## src/rtl/ltc2311_pkg.sv

```systemverilog
// Shared constants for the LTC2311 conversion path: reader timing,
// the derived minimum conversion period and the default sample width.
package ltc2311_pkg;

  // Reader transaction timing in clk cycles.
  localparam int CONVERT_CYCLES = 3;
  localparam int READ_CYCLES    = 16;
  // Slack so the reader is idle again before the next request arrives.
  localparam int MARGIN_CYCLES  = 5;

  // Shortest period that still lets one full reader transaction finish.
  localparam int ADC_MIN_PERIOD = CONVERT_CYCLES + READ_CYCLES + MARGIN_CYCLES;

  // Native LTC2311 result width (two's complement).
  localparam int ADC_DATA_W = 16;

  // Limit a requested averaging exponent to the largest supported one.
  function automatic int clamp_log2(input int req, input int max_log2);
    return (req > max_log2) ? max_log2 : req;
  endfunction

endpackage

```

## src/rtl/ltc2311_sample_timer.sv

```systemverilog
// Conversion pacing timer: counts 0..P-1 while enabled, with
// P = max(sample_period, MIN_PERIOD), and flags every count-0 cycle as a trigger.
module ltc2311_sample_timer
  import ltc2311_pkg::*;
#(
  parameter int PERIOD_W   = 16,
  parameter int MIN_PERIOD = ADC_MIN_PERIOD
) (
  input  logic                clk,
  input  logic                reset_n,
  input  logic                enable,
  input  logic [PERIOD_W-1:0] sample_period,
  output logic                trigger
);

  logic [PERIOD_W-1:0] period_eff;
  logic [PERIOD_W-1:0] count_reg;
  logic [PERIOD_W-1:0] count_next;
  logic                armed_reg;
  logic                run;

  // The timer only runs once the first clock after reset has passed, so a
  // held-high enable cannot produce a trigger while reset is asserted.
  assign run     = enable & armed_reg;
  assign trigger = run & (count_reg == '0);

  // Clamp the programmed period up to the shortest legal one.
  always_comb begin
    period_eff = sample_period;
    if (sample_period < PERIOD_W'(MIN_PERIOD)) begin
      period_eff = PERIOD_W'(MIN_PERIOD);
    end
  end

  // Next count: park at zero when stopped, wrap at P-1 (>= also covers a period shrinking mid-count).
  always_comb begin
    count_next = count_reg + PERIOD_W'(1);
    if (!run) begin
      count_next = '0;
    end else if (count_reg >= period_eff - PERIOD_W'(1)) begin
      count_next = '0;
    end
  end

  // Period counter and post-reset arming flag.
  always_ff @(posedge clk or posedge reset_n) begin
    if (reset_n) begin
      count_reg <= '0;
      armed_reg <= 1'b0;
    end else begin
      count_reg <= count_next;
      armed_reg <= 1'b1;
    end
  end

endmodule

```

## src/rtl/ltc2311_oversampler.sv

```systemverilog
// LTC2311 oversampler: paces reader conversions, averages 2^L samples per
// window and presents the result on a valid/ready stream with sticky flags.
module ltc2311_oversampler
  import ltc2311_pkg::*;
#(
  parameter int DATA_W       = ADC_DATA_W,
  parameter int AVG_LOG2_MAX = 4,
  parameter int PERIOD_W     = 16,
  parameter int MIN_PERIOD   = ADC_MIN_PERIOD
) (
  input  logic                clk,
  input  logic                reset_n,
  input  logic                enable,
  input  logic [PERIOD_W-1:0] sample_period,
  input  logic [2:0]          avg_log2,
  output logic                adc_read,
  input  logic                adc_busy,
  input  logic [DATA_W-1:0]   adc_data,
  input  logic                adc_data_valid,
  output logic [DATA_W-1:0]   m_data,
  output logic                m_valid,
  input  logic                m_ready,
  output logic                overrun,
  output logic                missed_trigger,
  input  logic                clear_flags
);

  localparam int ACC_W = DATA_W + AVG_LOG2_MAX;
  localparam int CNT_W = AVG_LOG2_MAX + 1;
  localparam int L_W   = 3;

  logic                    trigger;
  logic                    outstanding_reg;
  logic                    sample_accept;
  logic [L_W-1:0]          l_req;
  logic [L_W-1:0]          l_cur;
  logic [L_W-1:0]          l_reg;
  logic [CNT_W-1:0]        cnt_reg;
  logic [CNT_W-1:0]        cnt_inc;
  logic [CNT_W-1:0]        win_len;
  logic signed [ACC_W-1:0] acc_reg;
  logic signed [ACC_W-1:0] sample_ext;
  logic signed [ACC_W-1:0] acc_sum;
  logic [DATA_W-1:0]       shifted [AVG_LOG2_MAX+1];
  logic [DATA_W-1:0]       result;
  logic                    window_done;
  logic [DATA_W-1:0]       m_data_reg;
  logic                    m_valid_reg;
  logic                    overrun_reg;
  logic                    missed_reg;
  logic                    overrun_set;
  logic                    missed_set;

  ltc2311_sample_timer #(
    .PERIOD_W   (PERIOD_W),
    .MIN_PERIOD (MIN_PERIOD)
  ) u_timer (
    .clk           (clk),
    .reset_n       (reset_n),
    .enable        (enable),
    .sample_period (sample_period),
    .trigger       (trigger)
  );

  // A trigger becomes a request only when no conversion is pending and the reader is idle.
  assign adc_read   = trigger & ~outstanding_reg & ~adc_busy;
  assign missed_set = trigger & (outstanding_reg | adc_busy);

  // Only results of our own requests count, and only while running.
  assign sample_accept = adc_data_valid & outstanding_reg & enable;

  // The exponent is sampled on the first sample of a window and held for the rest.
  assign l_req = L_W'(clamp_log2(int'(avg_log2), AVG_LOG2_MAX));
  assign l_cur = (cnt_reg == '0) ? l_req : l_reg;

  assign sample_ext  = {{AVG_LOG2_MAX{adc_data[DATA_W-1]}}, adc_data};
  assign acc_sum     = acc_reg + sample_ext;
  assign cnt_inc     = cnt_reg + CNT_W'(1);
  assign win_len     = CNT_W'(1) << l_cur;
  assign window_done = sample_accept & (cnt_inc == win_len);
  assign overrun_set = window_done & m_valid_reg & ~m_ready;

  // One arithmetic-shift tap per supported exponent (floor division by 2^gi).
  generate
    for (genvar gi = 0; gi <= AVG_LOG2_MAX; gi++) begin : g_shift
      assign shifted[gi] = DATA_W'(acc_sum >>> gi);
    end
  endgenerate

  // Select the tap matching this window's exponent.
  always_comb begin
    result = shifted[0];
    for (int i = 1; i <= AVG_LOG2_MAX; i++) begin
      if (l_cur == L_W'(i)) begin
        result = shifted[i];
      end
    end
  end

  // Track the single conversion in flight; it retires even when stopped.
  always_ff @(posedge clk or posedge reset_n) begin
    if (reset_n) begin
      outstanding_reg <= 1'b0;
    end else if (adc_read) begin
      outstanding_reg <= 1'b1;
    end else if (adc_data_valid) begin
      outstanding_reg <= 1'b0;
    end
  end

  // Window accumulator; a completed window restarts in the same cycle, stopping drops the partial sum.
  always_ff @(posedge clk or posedge reset_n) begin
    if (reset_n) begin
      acc_reg <= '0;
      cnt_reg <= '0;
      l_reg   <= '0;
    end else if (!enable) begin
      acc_reg <= '0;
      cnt_reg <= '0;
    end else if (sample_accept) begin
      l_reg <= l_cur;
      if (window_done) begin
        acc_reg <= '0;
        cnt_reg <= '0;
      end else begin
        acc_reg <= acc_sum;
        cnt_reg <= cnt_inc;
      end
    end
  end

  // Output register: a new result always loads, otherwise a handshake drains it.
  always_ff @(posedge clk or posedge reset_n) begin
    if (reset_n) begin
      m_data_reg  <= '0;
      m_valid_reg <= 1'b0;
    end else if (window_done) begin
      m_data_reg  <= result;
      m_valid_reg <= 1'b1;
    end else if (m_valid_reg && m_ready) begin
      m_valid_reg <= 1'b0;
    end
  end

  // Sticky flags; a set event beats a simultaneous clear.
  always_ff @(posedge clk or posedge reset_n) begin
    if (reset_n) begin
      overrun_reg <= 1'b0;
      missed_reg  <= 1'b0;
    end else begin
      if (overrun_set) begin
        overrun_reg <= 1'b1;
      end else if (clear_flags) begin
        overrun_reg <= 1'b0;
      end
      if (missed_set) begin
        missed_reg <= 1'b1;
      end else if (clear_flags) begin
        missed_reg <= 1'b0;
      end
    end
  end

  assign m_data         = m_data_reg;
  assign m_valid        = m_valid_reg;
  assign overrun        = overrun_reg;
  assign missed_trigger = missed_reg;

endmodule

```

## config.mk

```make
export PLATFORM = ihp-sg13g2
export DESIGN_NAME = ltc2311_oversampler
export DESIGN_NICKNAME = d
export VERILOG_FILES = /design/src/rtl/ltc2311_pkg.sv /design/src/rtl/ltc2311_sample_timer.sv /design/src/rtl/ltc2311_oversampler.sv
export SDC_FILE = /design/constraint.sdc
export NUM_CORES = 1
export LEC_CHECK = 0
export ABC_AREA = 1
export ABC_CLOCK_PERIOD_IN_PS = 3850
export BUFFER_PORTS_ARGS = -buffer_cell sg13g2_buf_2
export CAP_MARGIN = 10
export CORE_ASPECT_RATIO = 1.25
export CORE_MARGIN = 30
export CORE_UTILIZATION = 40
export DETAILED_ROUTE_END_ITERATION = 8
export SYNTH_ARGS = -nofsm -noshare
export SYNTH_HDL_FRONTEND = slang
export SYNTH_SLANG_ARGS = --single-unit
```

## constraint.sdc

```tcl
create_clock -name clk -period 3.85 [get_ports clk]
set_input_delay 0.77 -clock clk [delete_from_list [all_inputs] [get_ports clk]]
set_output_delay 0.77 -clock clk [all_outputs]
set_load 0.02 [all_outputs]
```

## ihp-sg13g2_excerpts/config.mk

```make
# From ihp-sg13g2/config.mk (excerpt)
# A value set with ?= is a default, which the design's own settings replace.
export DONT_USE_CELLS += \
sg13g2_lgcp_1 \
sg13g2_sighold \
sg13g2_slgcp_1 \
sg13g2_dfrbp_2
export IO_PLACER_V ?= Metal2
export IO_PLACER_H ?= Metal3
export MIN_ROUTING_LAYER    ?= Metal2
export MAX_ROUTING_LAYER    ?= Metal5
```

## ihp-sg13g2_excerpts/tech.lef

```lef
# From ihp-sg13g2/lef/sg13g2_tech.lef (excerpt)
LAYER Metal1
  TYPE ROUTING ;
  DIRECTION HORIZONTAL ;
  PITCH 0.42 ;
  WIDTH 0.16 ;
END Metal1
LAYER Metal2
  TYPE ROUTING ;
  DIRECTION VERTICAL ;
  PITCH 0.48 ;
  WIDTH 0.20 ;
END Metal2
LAYER Metal3
  TYPE ROUTING ;
  DIRECTION HORIZONTAL ;
  PITCH 0.42 ;
  WIDTH 0.20 ;
END Metal3
LAYER Metal4
  TYPE ROUTING ;
  DIRECTION VERTICAL ;
  PITCH 0.48 ;
  WIDTH 0.20 ;
END Metal4
LAYER Metal5
  TYPE ROUTING ;
  DIRECTION HORIZONTAL ;
  PITCH 0.42 ;
  WIDTH 0.20 ;
END Metal5
# From ihp-sg13g2/lef/sg13g2_stdcell.lef (excerpt)
SITE CoreSite
  CLASS CORE ;
  SIZE 0.48 BY 3.78 ;
END CoreSite
```

## ihp-sg13g2_excerpts/setRC.tcl

```tcl
# From ihp-sg13g2/setRC.tcl (excerpt)
# kohm/um and pF/um, for estimates until the routed wires are extracted.
set_layer_rc -layer Metal2 -resistance 2.53519E-03 -capacitance 1.69121E-04
set_layer_rc -layer Metal3 -resistance 1.54329E-03 -capacitance 1.82832E-04
set_layer_rc -layer Metal4 -resistance 6.31424E-04 -capacitance 1.66454E-04
set_layer_rc -layer Metal5 -resistance 6.84051E-04 -capacitance 8.57431E-05
set_wire_rc -signal -resistance 2.07259E-03 -capacitance 1.73072E-04
set_wire_rc -clock -resistance 2.48603E-03 -capacitance 1.44812E-04
```

## ihp-sg13g2_excerpts/cells.lib

```liberty
/* Excerpt of the cell library that the flow read, with its values unchanged. It holds, for a
   selection of cell families, the type with the most total area after synthesis of run 1. It also
   covers part of the worst setup path after layout of run 1. Delay tables are given for some arcs
   of that path, cut to the rows and columns near its slews and loads. Further tables are examples,
   with their first few index points only. Everything else is left out. */
/* ihp-sg13g2/lib/sg13g2_stdcell_typ_1p20V_25C.lib */
library (sg13g2_stdcell_typ_1p20V_25C) {
  delay_model : table_lookup;
  capacitive_load_unit (1,pf);
  leakage_power_unit : "1pW";
  time_unit : "1ns";
  voltage_unit : "1V";
  nom_temperature : 25;
  nom_voltage : 1.2;
  operating_conditions (sg13g2_stdcell_typ_1p20V_25C) {
    process : 1;
    temperature : 25;
    voltage : 1.2;
  }
  lu_table_template (TIMING_DELAY_7x7ds1) {
    variable_1 : input_net_transition;
    variable_2 : total_output_net_capacitance;
  }
  power_lut_template (passive_POWER_7x1ds1) {
    variable_1 : input_transition_time;
  }
  cell (sg13g2_and2_1) {
    area : 9.072;
    pin (X) {
      direction : "output";
      function : "(A*B)";
      timing () {
        related_pin : "A";
        timing_sense : positive_unate;
        timing_type : combinational;
        cell_fall (TIMING_DELAY_7x7ds1) {
          index_1 ("0.0186, 0.0966, 0.174");
          index_2 ("0.001, 0.0234, 0.039");
          values ( \
            "0.0563805, 0.112298, 0.147222", \
            "0.0899375, 0.147249, 0.182314", \
            "0.110853, 0.169767, 0.205039" \
          );
        }
      }
    }
    pin (A) {
      direction : "input";
      capacitance : 0.00254256;
      rise_capacitance : 0.00254437;
      fall_capacitance : 0.00254074;
    }
    pin (B) {
      direction : "input";
      capacitance : 0.00253612;
      rise_capacitance : 0.0025895;
      fall_capacitance : 0.00248274;
    }
  }
  cell (sg13g2_buf_2) {
    area : 9.072;
    pin (X) {
      direction : "output";
      function : "A";
      timing () {
        related_pin : "A";
        timing_sense : positive_unate;
        timing_type : combinational;
        cell_rise (TIMING_DELAY_7x7ds1) {
          index_1 ("0.0186, 0.0966");
          index_2 ("0.001, 0.0468");
          values ( \
            "0.0560683, 0.126202", \
            "0.0935084, 0.164723" \
          );
        }
      }
    }
    pin (A) {
      direction : "input";
      capacitance : 0.00261926;
      rise_capacitance : 0.002663;
      fall_capacitance : 0.00257552;
    }
  }
  cell (sg13g2_dfrbpq_1) {
    area : 48.9888;
    cell_leakage_power : 510.516;
    pin (Q) {
      direction : "output";
      function : "IQ";
    }
    pin (CLK) {
      direction : "input";
      capacitance : 0.00276968;
      rise_capacitance : 0.00296935;
      fall_capacitance : 0.00253673;
      internal_power () {
        rise_power (passive_POWER_7x1ds1) {
          index_1 ("0.0186, 0.0966");
          values ( \
            "0.0110468, 0.0106605" \
          );
        }
      }
    }
    pin (D) {
      direction : "input";
      capacitance : 0.00141962;
      rise_capacitance : 0.00140953;
      fall_capacitance : 0.00142972;
    }
    pin (RESET_B) {
      direction : "input";
      capacitance : 0.00508666;
      rise_capacitance : 0.00509659;
      fall_capacitance : 0.00507838;
    }
    ff (IQ,IQN) {
      clear : "RESET_B'";
      clocked_on : "CLK";
      next_state : "D";
    }
  }
  cell (sg13g2_nand2_1) {
    area : 7.2576;
    cell_leakage_power : 81.2456;
    pin (Y) {
      direction : "output";
      function : "!(A*B)";
    }
    pin (A) {
      direction : "input";
      capacitance : 0.00288593;
      rise_capacitance : 0.00292764;
      fall_capacitance : 0.00284422;
    }
    pin (B) {
      direction : "input";
      capacitance : 0.00297812;
      rise_capacitance : 0.00309603;
      fall_capacitance : 0.0028602;
    }
  }
  cell (sg13g2_nand2_2) {
    area : 10.8864;
    pin (Y) {
      direction : "output";
      function : "!(A*B)";
      timing () {
        related_pin : "A";
        timing_sense : negative_unate;
        timing_type : combinational;
        cell_fall (TIMING_DELAY_7x7ds1) {
          index_1 ("0.0186, 0.0966, 0.174, 0.3294");
          index_2 ("0.001, 0.0468");
          values ( \
            "0.027759, 0.128487", \
            "0.0486642, 0.169885", \
            "0.0604594, 0.205843", \
            "0.0763355, 0.262417" \
          );
        }
      }
    }
    pin (A) {
      direction : "input";
      capacitance : 0.00559162;
      rise_capacitance : 0.00568422;
      fall_capacitance : 0.00549903;
    }
    pin (B) {
      direction : "input";
      capacitance : 0.00571313;
      rise_capacitance : 0.00595231;
      fall_capacitance : 0.00547395;
    }
  }
  cell (sg13g2_nor2_1) {
    area : 7.2576;
    pin (Y) {
      direction : "output";
      function : "!(A+B)";
      timing () {
        related_pin : "B";
        timing_sense : negative_unate;
        timing_type : combinational;
        cell_rise (TIMING_DELAY_7x7ds1) {
          index_1 ("0.0186, 0.0966");
          index_2 ("0.001, 0.0234");
          values ( \
            "0.0354437, 0.167884", \
            "0.0583183, 0.203188" \
          );
        }
      }
    }
    pin (A) {
      direction : "input";
      capacitance : 0.00304068;
      rise_capacitance : 0.00301218;
      fall_capacitance : 0.00306918;
    }
    pin (B) {
      direction : "input";
      capacitance : 0.00291906;
      rise_capacitance : 0.00299277;
      fall_capacitance : 0.00284534;
    }
  }
  cell (sg13g2_nor2_2) {
    area : 10.8864;
    pin (Y) {
      direction : "output";
      function : "!(A+B)";
      timing () {
        related_pin : "B";
        timing_sense : negative_unate;
        timing_type : combinational;
        cell_fall (TIMING_DELAY_7x7ds1) {
          index_1 ("0.0186, 0.0966");
          index_2 ("0.001, 0.0234, 0.039");
          values ( \
            "0.0197571, 0.0476104, 0.0650549", \
            "0.0386333, 0.0870498, 0.10944" \
          );
        }
      }
    }
    pin (A) {
      direction : "input";
      capacitance : 0.00580332;
      rise_capacitance : 0.0057576;
      fall_capacitance : 0.00584904;
    }
    pin (B) {
      direction : "input";
      capacitance : 0.00560432;
      rise_capacitance : 0.00575112;
      fall_capacitance : 0.00545751;
    }
  }
  cell (sg13g2_nor2b_1) {
    area : 9.072;
    pin (Y) {
      direction : "output";
      function : "!(A+!B_N)";
      timing () {
        related_pin : "A";
        timing_sense : negative_unate;
        timing_type : combinational;
        cell_fall (TIMING_DELAY_7x7ds1) {
          index_1 ("0.174, 0.3294, 0.6408");
          index_2 ("0.001, 0.0234");
          values ( \
            "0.0544813, 0.15415", \
            "0.0687593, 0.205549", \
            "0.0872191, 0.280762" \
          );
        }
      }
    }
    pin (A) {
      direction : "input";
      capacitance : 0.00292348;
      rise_capacitance : 0.00299738;
      fall_capacitance : 0.00284958;
    }
    pin (B_N) {
      direction : "input";
      capacitance : 0.00226593;
      rise_capacitance : 0.00229613;
      fall_capacitance : 0.00223574;
    }
  }
  cell (sg13g2_o21ai_1) {
    area : 9.072;
    cell_leakage_power : 126.64;
    pin (Y) {
      direction : "output";
      function : "!((A1+A2)*B1)";
      timing () {
        related_pin : "A2";
        timing_sense : negative_unate;
        timing_type : combinational;
        cell_rise (TIMING_DELAY_7x7ds1) {
          index_1 ("0.0966, 0.174");
          index_2 ("0.001, 0.0234, 0.039");
          values ( \
            "0.0878974, 0.251992, 0.359716", \
            "0.108542, 0.286795, 0.394957" \
          );
        }
      }
    }
    pin (A1) {
      direction : "input";
      capacitance : 0.00337155;
      rise_capacitance : 0.00346418;
      fall_capacitance : 0.00327892;
    }
    pin (A2) {
      direction : "input";
      capacitance : 0.0033406;
      rise_capacitance : 0.00352754;
      fall_capacitance : 0.00315366;
    }
    pin (B1) {
      direction : "input";
      capacitance : 0.00320963;
      rise_capacitance : 0.00329962;
      fall_capacitance : 0.00311964;
    }
  }
}
```

Word level (Yosys, flattened, before mapping). Cells that the tools add are included. Widths: inputs -> output; s select.

Flip-flop bits (word level): 65. Output and inout port bits: 20. Input bits: 42.

Add/sub/neg operators: 4. Shift-type cells: 1. Reductions and logical operators: 8. Order comparisons: 3. Multiplexer cells: 22. Bitwise operators: 14. Equality and inequality tests: 6.

Operator list (number): $mux 16 (7); $mux 20 (3); $add 20x16->20 (1); $add 16x1->16 const B (1); $ge 16x16->1 (1); $logic_not 16->1 (1); $lt 16x5->1 const B (1); $sub 16x1->16 const B (1); $mux 5 (3); $and 1x1->1 (10); $reduce_bool 2->1 (4); $mux 1 (7); $eq 3x2->1 const B (2); $mux 3 (2); $add 5x1->5 const B (1); $eq 5x5->1 (1); $logic_not 5->1 (1); $shl 1x3->5 const A (1); $eq 3x1->1 const B (1); $eq 3x3->1 const B (1); $gt 3x3->1 const B (1); $not 1->1 (3); $ne 2x1->1 const B (1); $reduce_and 2->1 (1); other kinds (2) (2).

Depth between registers and ports, before layout. Gate-level depths: netlist of run 1.

Depth after elaboration: 9. Depth in mapped cells: 26.

Cells and area by module. From an unflattened synthesis of run 1, not the netlist that was laid out.

Cell total of the unflattened synthesis: 715. Area total of the unflattened synthesis: 9055.1 µm².

By module, submodules not included: ltc2311_oversampler (instances 1, area each 6477.0 µm², cells each 491); ltc2311_sample_timer (instances 1, area each 2578.1 µm², cells each 224).

Worst setup path after synthesis of run 1. OpenSTA, ideal clock, no wires.

Path type: input to register. From: input port sample_period[3]. To: register u_timer.count_reg[7]. Required time: 3732 ps. Stages on the path: 20. Buffers on the path: 1. Slack: 1389 ps. Library setup time: 118 ps. Data arrival time: 2342 ps. Path through: a21oi_1 and2_1 nand2_2 nand4_1 nor2_2 nand3_1 nor2_2 nand2_2 nor2_2 nand3_1 o21ai_1 nor2_1 nor2_2 nand2_2 nand2_2 nand2_2 nand2_2 nand2_2 buf_8 nor2_2.

Cells in the longest elaborated chain, start to end: 6.

RTL lines: start, declared (line ltc2311_oversampler.sv:14) `input logic [PERIOD_W-1:0] sample_period,`; $lt 16x5->1 (line ltc2311_sample_timer.sv:30) `if (sample_period < PERIOD_W'(MIN_PERIOD)) begin`; $mux 16 (*) (line ltc2311_sample_timer.sv:30); $sub 16x1->16 (*) (line ltc2311_sample_timer.sv:40) `end else if (count_reg >= period_eff - PERIOD_W'(1)) begin`; $ge 16x16->1 (*) (line ltc2311_sample_timer.sv:40); $mux 16 (*) (line ltc2311_sample_timer.sv:40); $mux 16 (*) (line ltc2311_sample_timer.sv:38) `if (!run) begin`; net u_timer.count_next[7] (line ltc2311_sample_timer.sv:18) `logic [PERIOD_W-1:0] count_next;`; end signal, assigned (line ltc2311_sample_timer.sv:51) `count_reg <= count_next;`; end, declared (line ltc2311_sample_timer.sv:17) `logic [PERIOD_W-1:0] count_reg;`.

The timed path passes the listed nets; every way through them passes the cells marked *. A chain may end at the register's enable or synchronous reset.

Worst setup path in the final report of run 1.
From: input port sample_period[12]. To: register u_timer.count_reg[1].

The elaborated chain is that of the path after synthesis.

The excerpt's cells in the synthesized netlist of run 1.
Instances and area: dfrbpq_1 (number 65, area of all instances 3184.3 µm²); nand2_1 (number 134, area of all instances 972.5 µm²); o21ai_1 (number 73, area of all instances 662.3 µm²); nor2_1 (number 57, area of all instances 413.7 µm²); nor2_2 (number 17, area of all instances 185.1 µm²); nor2b_1 (number 15, area of all instances 136.1 µm²); nand2_2 (number 9, area of all instances 98.0 µm²); buf_2 (number 6, area of all instances 54.4 µm²); and2_1 (number 3, area of all instances 27.2 µm²); types not in the excerpt (22) (number 308, area of all instances 2788.3 µm²); all cells (number 687, area of all instances 8521.8 µm²).

Worst setup path after layout of run 1, arc by arc. Extracted parasitics: loads include the wires, and delays are computed at the effective capacitance, not at the whole load.

Path type: input to register. Input arrival: 0.7700 ns.

Arc by arc: buf_2 (pins A->X, edges rise->rise, wire delay to the input 0.0001 ns, input slew 0.0001 ns, output load 0.0200 pF, cell delay 0.0761 ns); nor3_1 (pins B->Y, edges rise->fall, wire delay to the input 0.0001 ns, input slew 0.0499 ns, output load 0.0138 pF, cell delay 0.0710 ns); and2_1 (pins A->X, edges fall->fall, wire delay to the input 0.0003 ns, input slew 0.0567 ns, output load 0.0061 pF, cell delay 0.0856 ns); nand2_2 (pins B->Y, edges fall->rise, wire delay to the input 0.0000 ns, input slew 0.0295 ns, output load 0.0167 pF, cell delay 0.0514 ns); nand4_1 (pins A->Y, edges rise->fall, wire delay to the input 0.0002 ns, input slew 0.0471 ns, output load 0.0145 pF, cell delay 0.1760 ns); nor2_2 (pins B->Y, edges fall->rise, wire delay to the input 0.0002 ns, input slew 0.1881 ns, output load 0.0220 pF, cell delay 0.1588 ns); nand3_1 (pins A->Y, edges rise->fall, wire delay to the input 0.0001 ns, input slew 0.1360 ns, output load 0.0125 pF, cell delay 0.1582 ns); nor2_2 (pins B->Y, edges fall->rise, wire delay to the input 0.0001 ns, input slew 0.1364 ns, output load 0.0157 pF, cell delay 0.1165 ns); nand2_2 (pins A->Y, edges rise->fall, wire delay to the input 0.0001 ns, input slew 0.0977 ns, output load 0.0194 pF, cell delay 0.0975 ns); nor2_2 (pins B->Y, edges fall->rise, wire delay to the input 0.0001 ns, input slew 0.0783 ns, output load 0.0105 pF, cell delay 0.0800 ns); nand3_1 (pins A->Y, edges rise->fall, wire delay to the input 0.0000 ns, input slew 0.0677 ns, output load 0.0110 pF, cell delay 0.1238 ns); o21ai_1 (pins A2->Y, edges fall->rise, wire delay to the input 0.0001 ns, input slew 0.1152 ns, output load 0.0036 pF, cell delay 0.1120 ns); nand2_1 (pins A->Y, edges rise->fall, wire delay to the input 0.0000 ns, input slew 0.0843 ns, output load 0.0078 pF, cell delay 0.0827 ns); nor2_1 (pins B->Y, edges fall->rise, wire delay to the input 0.0000 ns, input slew 0.0644 ns, output load 0.0090 pF, cell delay 0.0986 ns); nor2_2 (pins B->Y, edges rise->fall, wire delay to the input 0.0001 ns, input slew 0.0951 ns, output load 0.0061 pF, cell delay 0.0492 ns); nand2_2 (pins B->Y, edges fall->rise, wire delay to the input 0.0000 ns, input slew 0.0315 ns, output load 0.0077 pF, cell delay 0.0387 ns); nand2_2 (pins A->Y, edges rise->fall, wire delay to the input 0.0001 ns, input slew 0.0309 ns, output load 0.0063 pF, cell delay 0.0431 ns); nand2_2 (pins A->Y, edges fall->rise, wire delay to the input 0.0001 ns, input slew 0.0396 ns, output load 0.0062 pF, cell delay 0.0338 ns); nand2_2 (pins A->Y, edges rise->fall, wire delay to the input 0.0000 ns, input slew 0.0296 ns, output load 0.0074 pF, cell delay 0.0451 ns); nand2_2 (pins A->Y, edges fall->rise, wire delay to the input 0.0000 ns, input slew 0.0383 ns, output load 0.0288 pF, cell delay 0.0686 ns); buf_1 (pins A->X, edges rise->rise, wire delay to the input 0.0002 ns, input slew 0.0766 ns, output load 0.0250 pF, cell delay 0.1447 ns); buf_1 (pins A->X, edges rise->rise, wire delay to the input 0.0003 ns, input slew 0.1080 ns, output load 0.0447 pF, cell delay 0.2114 ns); nor2b_1 (pins A->Y, edges rise->fall, wire delay to the input 0.0007 ns, input slew 0.1869 ns, output load 0.0027 pF, cell delay 0.0633 ns).

Data arrival time: 2.9592 ns. Required time: 4.0227 ns. Slack: 1.0636 ns.

==> results of run 1 <==
[metrics by stage]
stage          hold slack (ps)  power [mW]  cells
6_report                 289.8       2.602    792
5_1_grt                  305.0       2.744    792
4_1_cts                  290.5       2.623    792
3_5_place_dp             281.7       1.729    760
3_3_place_gp             279.0       1.719    760
2_1_floorplan            255.3       1.529    687
[final cells by class]
cell class,count,area (µm²),share of cell area (%)
inverter,96,542.5,5.443
clock inverter,15,81.65,0.8192
tie,1,7.258,0.07282
sequential,65,3184,31.95
timing repair buffer,92,778.4,7.810
clock buffer,17,749.3,7.519
multi-input combinational,506,4623,46.39
[cells in the mapped netlist (6+ instances only)]
cell / number
xor2_1: 17
inv_1: 89
nand2b_1: 17
buf_2: 6
xnor2_1: 26
a22oi_1: 12
dfrbpq_1: 65
nor2_1: 57
o21ai_1: 73
nor3_1: 8
a21o_1: 7
nand2_2: 9
nand3_1: 34
buf_1: 12
a21oi_1: 60
nor2_2: 17
nand2_1: 134
nor2b_1: 15
[metal layers]
layer | routed length (µm) | global-route usage, % | vias to the layer above
Metal5 | 0 | 0 | -
Metal4 | 568 | 0.07479 | 0
Metal3 | 6590 | 7.800 | 91
Metal2 | 10590 | 16.67 | 2017
Metal1 | - | - | 2460
[cell usage in the layout, fill, tap and decap left out, types with 12 or more instances in the layout]
cell type  instances
nor2_1            57
dfrbpq_1          65
nor2b_1           15
buf_16            16
a22oi_1           12
buf_2             61
nor2_2            17
o21ai_1           73
buf_1             31
nand3_1           34
a21oi_1           60
nand2_1          134
xor2_1            17
xnor2_1           26
nand2b_1          17
inv_1            104
[power by group through the flow]
stage | registers, mW | logic, mW | clock network, mW
2_1_floorplan | 1.15 | 0.382 | 0
3_3_place_gp | 1.11 | 0.609 | 0
3_5_place_dp | 1.11 | 0.617 | 0
4_1_cts | 1.10 | 0.620 | 0.899
5_1_grt | 1.11 | 0.699 | 0.932
6_report | 1.10 | 0.615 | 0.886
[final timing paths]
check / endpoint / slack (ps)
worst max register to register: acc_reg[9] / 1230
worst max-delay path: u_timer.count_reg[1] / 1060
worst min register to register: m_data[11] / 290
worst min-delay path: m_data[11] / 290
min in group asynchronous: u_timer.count_reg[0] / 790
max in group asynchronous: acc_reg[8] / 2300
[logic make-up (layout without fill, tap and decap cells)]
family,after synthesis,after routing,synth area share [%]
AO/OA/AOI/OAI,153,153,16.90
XOR/XNOR,43,43,7.324
other,1,1,0.08517
AND/OR/NAND/NOR,310,310,30.02
buffers and inverters,115,220,8.304
flip-flops,65,65,37.37
[critical path, stage by stage]
cell	delay, ps
buf_2	80
nor3_1	70
and2_1	90
nand2_2	50
nand4_1	180
nor2_2	160
nand3_1	160
nor2_2	120
nand2_2	100
nor2_2	80
nand3_1	120
o21ai_1	110
nand2_1	80
nor2_1	100
nor2_2	50
nand2_2	40
nand2_2	40
nand2_2	30
nand2_2	50
nand2_2	70
buf_1	140
buf_1	210
nor2b_1	60
==> results.sh, run 1 <==
export IMPL_cp_end_kind="flip-flop"
export IMPL_fillerInstances=1323
export IMPL_cts_htree_levels=4
export IMPL_grt_pass1_wl_mm=28.49
export IMPL_p_leak_nw=745.1
export IMPL_cp_required_ps=4020
export IMPL_clk_latency_ps=290
export IMPL_finClkSkew_ps=4.684
export IMPL_die_width_um=190.6
export IMPL_grt_max_degree=17
export IMPL_min_delay_start="m_data[11]"
export IMPL_powerDensity_nw_per_um2=261.1
export IMPL_crit_fanout=8
export IMPL_drv_fanout=1
export IMPL_antenna_found_initial=0
export IMPL_worst_pin_slew_ps=462.4
export IMPL_status="complete, but fails checks"
export IMPL_io_pins=62
export IMPL_power_switching_mw=0.6847
export IMPL_dpl_hpwl_mm=14.70
export IMPL_worstRegToRegCells=15
export IMPL_grt_pass1_vias=4537
export IMPL_cts_buffer_depth=2
export IMPL_syn_to_final_growth_pct=16.95
export IMPL_core_area_um2=21140
export IMPL_ys_seq_area_share_pct=37.37
export IMPL_cts_hold_buf=0
export IMPL_synth_cells=687
export IMPL_ys_ff_latch=65
export IMPL_numPortBuffers=61
export IMPL_power_frac_comb_pct=23.6
export IMPL_utilization_pct=47.14
export IMPL_nNetsFinal=821
export IMPL_slew_headroom_pct=81.56
export IMPL_stdcell_area_um2=9967
export IMPL_gp_congestion=0.4920
export IMPL_cts_resized=0
export IMPL_intPower_mw=1.917
export IMPL_grt_overflow_total=0
export IMPL_antennaDiodeCount=0
export IMPL_swShare_pct=26.31
export IMPL_initial_core_util_pct=40.31
export IMPL_largest_reg_flops=20
export IMPL_max_freq_mhz=358.9
export IMPL_routedWlPerCell_um=22.41
export IMPL_die_area_um2=42530
export IMPL_postCtsSetupBuffers=0
export IMPL_startpoint_type="input pin"
export IMPL_synth_area_leaders="dfrbpq_1 37%, nand2_1 11%, o21ai_1 7.8%"
export IMPL_pwr_share_seq_pct=42.3
export IMPL_ir_worst_vdd_uv=5565
export IMPL_drt_iter0_markers=227
export IMPL_syn_nets=729
export IMPL_yosys_area_top_type="dfrbpq_1"
export IMPL_placementRows=43
export IMPL_first_pass_iters=4
export IMPL_root_buffer="buf_8"
export IMPL_final_layout_size_suffix_gt1_share_pct=14.27
export IMPL_period_share_pct=72.37
export IMPL_hold_path_class="flip-flop to flip-flop"
export IMPL_failed_checks="max-fanout violations"
export IMPL_hold_viol=0
export IMPL_dpl_instance_area_um2=9136
export IMPL_grtUsageTotal_pct=5.854
export IMPL_rsz0062_at_grt="no"
export IMPL_cp_startpoint="sample_period[12]"
export IMPL_chipHeight_um=223.2
export IMPL_ys_warnings_count=1
export IMPL_path_clk_slew_ps=30
export IMPL_vias=4568
export IMPL_cts_sinks=65
export IMPL_setup_viol=0
export IMPL_cts_tree="built"
export IMPL_synth_top_area_share_pct=37.37
export IMPL_pre_cts_ws_ps=779.3
export IMPL_drt_drc_violations_left=0
export IMPL_cp_arrival_ps=2960
export IMPL_fin_ws_ps=1064
export IMPL_timing_rr_start="cnt_reg[0]"
export IMPL_vias_per_cell=5.768
export IMPL_p_clk_share_pct=34.1
export IMPL_cap_violations=0
export IMPL_taps=0
export IMPL_min_path_cells=2
export IMPL_syn_area_um2=8522
export IMPL_synth_cell_type_count=31
export IMPL_finalCriticalPeriod_ps=2786
export IMPL_cts_buffers=17
export IMPL_drtAntennaViolNets=0
export IMPL_maxSlewViolCount=0
export IMPL_routed_wl_mm=17.75
export IMPL_tns_ps=0
export IMPL_syn_area_per_cell_um2=12.41
export IMPL_synth_flop_cell="dfrbpq_1"
export IMPL_path_class="input pin to flip-flop"
(Power assumes the default switching activity.)
==> run 2: changes to the inputs <==
Settings changed: ABC_CLOCK_PERIOD_IN_PS 3850 to 2530.
Clock period 3.85 ns to 2.53 ns, I/O delays scaled along.
==> results.sh, run 2 (synthesized netlist as in run 1, its figures left out) <==
export IMPL_power_frac_comb_pct=24.2
export IMPL_fin_ws_ps=255.7
export IMPL_intPower_mw=2.929
export IMPL_dpl_hpwl_mm=15.38
export IMPL_cts_resized=0
export IMPL_nNetsFinal=839
export IMPL_cts_buffer_depth=2
export IMPL_finClkSkew_ps=4.691
export IMPL_gp_congestion=0.4934
export IMPL_cts_hold_buf=0
export IMPL_final_cell_mix="134 x nand2_1, 104 x inv_1, 73 x o21ai_1"
export IMPL_cp_required_ps=2700
export IMPL_cap_violations=0
export IMPL_swShare_pct=27.03
export IMPL_grt_pass1_wl_mm=29.31
export IMPL_failed_checks="max-fanout violations"
export IMPL_die_width_um=190.6
export IMPL_crit_fanout=4
export IMPL_grt_pass1_vias=4590
export IMPL_pwr_share_seq_pct=41.9
export IMPL_worst_pin_slew_ps=272.9
export IMPL_largest_reg_flops=20
export IMPL_vias=4754
export IMPL_utilization_pct=47.81
export IMPL_drt_drc_violations_left=0
export IMPL_final_layout_size_suffix_gt1_share_pct=14.32
export IMPL_ir_worst_vdd_uv=4520
export IMPL_startpoint_type="input pin"
export IMPL_routed_wl_metal3_mm=6.737
export IMPL_grt_overflow_total=0
export IMPL_final_common_cell="nand2_1"
export IMPL_setup_viol=0
export IMPL_powerDensity_nw_per_um2=397.2
export IMPL_rsz0062_at_grt="no"
export IMPL_cts_sinks=65
export IMPL_max_freq_mhz=439.7
export IMPL_syn_to_final_growth_pct=18.61
export IMPL_maxSlewViolCount=0
export IMPL_path_clk_slew_ps=30
export IMPL_status="complete, but fails checks"
export IMPL_numPortBuffers=61
export IMPL_top_layer_used="Metal4"
export IMPL_metal4_wirelength_um=730
export IMPL_dpl_instance_area_um2=9263
export IMPL_routedWlPerCell_um=23.06
export IMPL_die_area_um2=42530
export IMPL_r2r_slack_ps=270
export IMPL_hold_worst_slack_ps=290.3
export IMPL_p_clk_share_pct=33.9
export IMPL_root_buffer="buf_8"
export IMPL_initial_core_util_pct=40.31
export IMPL_chipHeight_um=223.2
export IMPL_antenna_found_initial=0
export IMPL_wl_metal2_mm=11.21
export IMPL_period_share_pct=89.89
export IMPL_power_switching_mw=1.085
export IMPL_cts_tree="built"
export IMPL_io_pins=62
export IMPL_routed_wl_mm=18.68
export IMPL_finalCriticalPeriod_ps=2274
export IMPL_hold_viol=0
export IMPL_cts_buffers=17
export IMPL_slew_headroom_pct=89.12
export IMPL_path_class="input pin to flip-flop"
export IMPL_hold_path_class="flip-flop to flip-flop"
export IMPL_p_leak_nw=734.4
export IMPL_first_pass_iters=5
export IMPL_taps=0
export IMPL_drv_fanout=1
export IMPL_core_area_um2=21140
export IMPL_grtUsageTotal_pct=6.005
export IMPL_grt_max_degree=17
export IMPL_pre_cts_ws_ps=-6.022
export IMPL_cp_end_kind="flip-flop"
export IMPL_vias_per_cell=5.869
export IMPL_cp_arrival_ps=2450
export IMPL_cts_htree_levels=4
export IMPL_stdcell_area_um2=10110
export IMPL_placementRows=43
export IMPL_drtAntennaViolNets=0
export IMPL_antennaDiodeCount=0
export IMPL_drt_iter0_markers=260
export IMPL_clk_latency_ps=290
## run 2: layout make-up
cell class                 instances  area, µm²
timing repair buffer             110      919.9
inverter                          96      542.5
sequential                        65       3184
fill                            1333      11040
multi-input combinational        506       4623
clock inverter                    15      81.65
clock buffer                      17      749.3
tie                                1      7.258
## run 2: power by group through the flow
stage / logic, mW / clock network (mW) / registers, mW
after global placement: 0.954 / 0 / 1.69
after floorplan: 0.581 / 0 / 1.74
after detailed placement: 0.969 / 0 / 1.70
final: 0.973 / 1.36 / 1.68
after CTS: 0.975 / 1.38 / 1.68
after global routing: 1.08 / 1.42 / 1.70
## run 2: per-layer routing
metal / GRT usage (%) / vias up
Metal5: 0 / -
Metal4: 0 / 0
Metal3: 7.695 / 139
Metal2: 17.58 / 2113
Metal1: - / 2502
## run 2: critical path, cell delays in order
cell,delay [ps]
buf_2,70
nand2_1,80
o21ai_1,150
nand2_1,70
nand2_1,70
nand2_1,70
nand3_1,60
nand3_1,90
nand2_2,60
nand2_1,70
nand3_1,70
nand3_1,110
nand2_1,90
nand4_1,100
nand2_1,110
nand3_1,160
buf_1,100
nand3_1,50
nand2_1,120
a21oi_1,100
nand2_1,80
nand2_1,40
o21ai_1,40
## run 2: repair_timing
action / 4_1_cts / 5_1_grt
setup buffers: 0 / 2
hold endpoints to repair: 0 / 0
setup endpoints to repair: 0 / 1
## run 2: worst paths after layout
check	startpoint	end	cells past startpoint
hold / removal	m_data[6]	m_data[6]	2
max in group asynchronous	reset_n	cnt_reg[2]	4
setup / recovery	adc_data[0]	m_data[14]	23
min in group asynchronous	reset_n	m_data[6]	2
setup reg to reg	cnt_reg[0]	m_data[6]	15
hold reg to reg	m_data[6]	m_data[6]	2
## run 2: metrics by stage
step,setup TNS (ps),power (mW),cells
floorplan,0,2.326,687
global placement,0,2.645,776
detailed placement,-6.022,2.666,776
CTS,0,4.038,808
global route,0,4.196,810
finish,0,4.015,810
==> run 3: changes to the inputs <==
Settings changed: ABC_CLOCK_PERIOD_IN_PS 2530 to 2700.
Clock period 2.53 ns to 2.7 ns, I/O delays scaled along.
==> results.sh, run 3 (synthesized netlist as in run 1, its figures left out) <==
export IMPL_startpoint_type="input pin"
export IMPL_numPortBuffers=61
export IMPL_min_delay_start="m_data[7]"
export IMPL_routed_wl_mm=18.50
export IMPL_finalPower_mw=3.735
export IMPL_initial_core_util_pct=40.31
export IMPL_timing_rr_start="cnt_reg[0]"
export IMPL_first_pass_iters=5
export IMPL_chipHeight_um=223.2
export IMPL_gp_congestion=0.4968
export IMPL_antennaDiodeCount=0
export IMPL_metal2_usage_pct=17.61
export IMPL_maxSlewViolCount=0
export IMPL_vias_per_cell=5.899
export IMPL_pwr_share_seq_pct=42.1
export IMPL_grt_util_metal4_pct=0.06411
export IMPL_final_layout_size_suffix_gt1_share_pct=14.21
export IMPL_dpl_hpwl_mm=15.04
export IMPL_crit_fanout=8
export IMPL_p_clk_share_pct=34.2
export IMPL_nNetsFinal=831
export IMPL_die_area_um2=42530
export IMPL_powerDensity_nw_per_um2=372.0
export IMPL_routedWlPerCell_um=23.06
export IMPL_grt_pass1_vias=4589
export IMPL_finClkSkew_ps=11.29
export IMPL_cts_buffers=17
export IMPL_drv_fanout=1
export IMPL_power_frac_comb_pct=23.7
export IMPL_cp_arrival_ps=2550
export IMPL_intPower_mw=2.739
export IMPL_cts_hold_buf=0
export IMPL_worst_pin_slew_ps=304.0
export IMPL_drt_drc_violations_left=0
export IMPL_postCtsSetupBuffers=0
export IMPL_cts_sinks=65
export IMPL_clk_latency_ps=300
export IMPL_power_switching_mw=0.9949
export IMPL_cts_buffer_depth=2
export IMPL_cts_resized=0
export IMPL_root_buffer="buf_8"
export IMPL_cts_tree="built"
export IMPL_core_area_um2=21140
export IMPL_die_width_um=190.6
export IMPL_wl_metal2_mm=10.90
export IMPL_hold_path_end="m_data[7]"
export IMPL_grt_pass1_wl_mm=29.64
export IMPL_busiest_layer="Metal2"
export IMPL_tns_ps=0
export IMPL_period_share_pct=87.79
export IMPL_path_class="input pin to flip-flop"
export IMPL_grtUsageTotal_pct=6.065
export IMPL_swShare_pct=26.64
export IMPL_drtAntennaViolNets=0
export IMPL_slew_headroom_pct=87.87
export IMPL_finalCriticalPeriod_ps=2370
export IMPL_placementRows=43
export IMPL_hold_path_class="flip-flop to flip-flop"
export IMPL_antenna_found_initial=0
export IMPL_vias=4731
export IMPL_max_freq_mhz=421.9
export IMPL_cp_end_kind="flip-flop"
export IMPL_reg2reg_to="acc_reg[14]"
export IMPL_routed_wl_metal3_mm=6.687
export IMPL_cp_required_ps=2880
export IMPL_use_metal3_pct=7.833
export IMPL_hold_viol=0
export IMPL_drt_iter0_markers=197
export IMPL_cts_htree_levels=4
export IMPL_cap_violations=0
export IMPL_p_leak_nw=732.8
export IMPL_grt_overflow_total=0
export IMPL_final_cell_mix="134 x nand2_1, 104 x inv_1, 73 x o21ai_1"
export IMPL_failed_checks="max-fanout violations"
export IMPL_final_common_cell="nand2_1"
export IMPL_status="complete, but fails checks"
export IMPL_grt_max_degree=17
export IMPL_worstRegToRegCells=15
export IMPL_taps=0
export IMPL_io_pins=62
export IMPL_largest_reg_flops=20
export IMPL_setup_viol=0
export IMPL_path_clk_slew_ps=30
export IMPL_rsz0062_at_grt="no"
export IMPL_r2r_slack_ps=340
export IMPL_min_path_cells=2
export IMPL_syn_to_final_growth_pct=17.82
export IMPL_ir_worst_vdd_uv=9595
export IMPL_metal4_wirelength_um=892
## run 3: cell count changes in the layout (fill, tap and decap cells not counted)
cell and delta:
buf_1 -6, buf_2 -1, buf_4 -1
## run 3: metal layers
metal,up-vias,part of all wire [%]
Metal3,168,36
Metal5,-,0.10
Metal1,2483,-
Metal4,2,4.8
Metal2,2078,59
## run 3: how the worst max path moves through the flow
stage / startpoint / to / slack [ps] / cells after the start
global placement: sample_period[12] / u_timer.count_reg[4] / 160 / 22
detailed placement: sample_period[12] / u_timer.count_reg[2] / 40 / 22
floorplan: sample_period[3] / u_timer.count_reg[7] / 470 / 20
finish: sample_period[9] / u_timer.count_reg[2] / 330 / 23
CTS: cnt_reg[0] / acc_reg[12] / 370 / 15
global route: cnt_reg[0] / acc_reg[12] / 70 / 15
## run 3: cell type report
class	instances	area, µm²
tie cells	1	7.258
fillers	1351	11100
clock inverters	15	81.65
inverters	96	542.5
multi-input cells	506	4623
flip-flops and latches	65	3184
clock buffers	17	749.3
repair buffers	102	852.8
## run 3: power by group through the flow
stage	sequential, mW	clock, mW	combinational, mW
detailed placement	1.59	0	0.888
floorplan	1.63	0	0.545
global placement	1.58	0	0.885
CTS	1.58	1.30	0.893
global route	1.59	1.34	1.01
finish	1.57	1.28	0.887
## run 3: per-stage QoR
stage	utilization [%]	area [µm²]	setup slack (ps)	hold WS, ps	instances
floorplan	-	8522	469.1	255.3	687
global placement	43.56	9210	156.8	279.4	770
detailed placement	43.56	9210	42.61	283.4	770
CTS	47.49	10040	368.1	293.0	802
global route	47.49	10040	66.93	311.3	802
finish	47.49	10040	329.7	289.1	802
## run 3: worst max-delay path, cell delays in order
cell     delay [ps]
buf_2            90
inv_2            30
nand4_1          60
nor4_2           50
nand2_2          60
nand4_1         190
nor2_2          170
nand3_1         160
nor2_2          120
nand2_2         100
nor2_2           80
nand3_1         130
o21ai_1         120
nand2_1          80
nor2_1           80
nor2_2           40
nand2_2          40
nand2_2          40
nand2_2          40
nand2_2          40
nand2_2          30
buf_1           190
nor2b_1          60
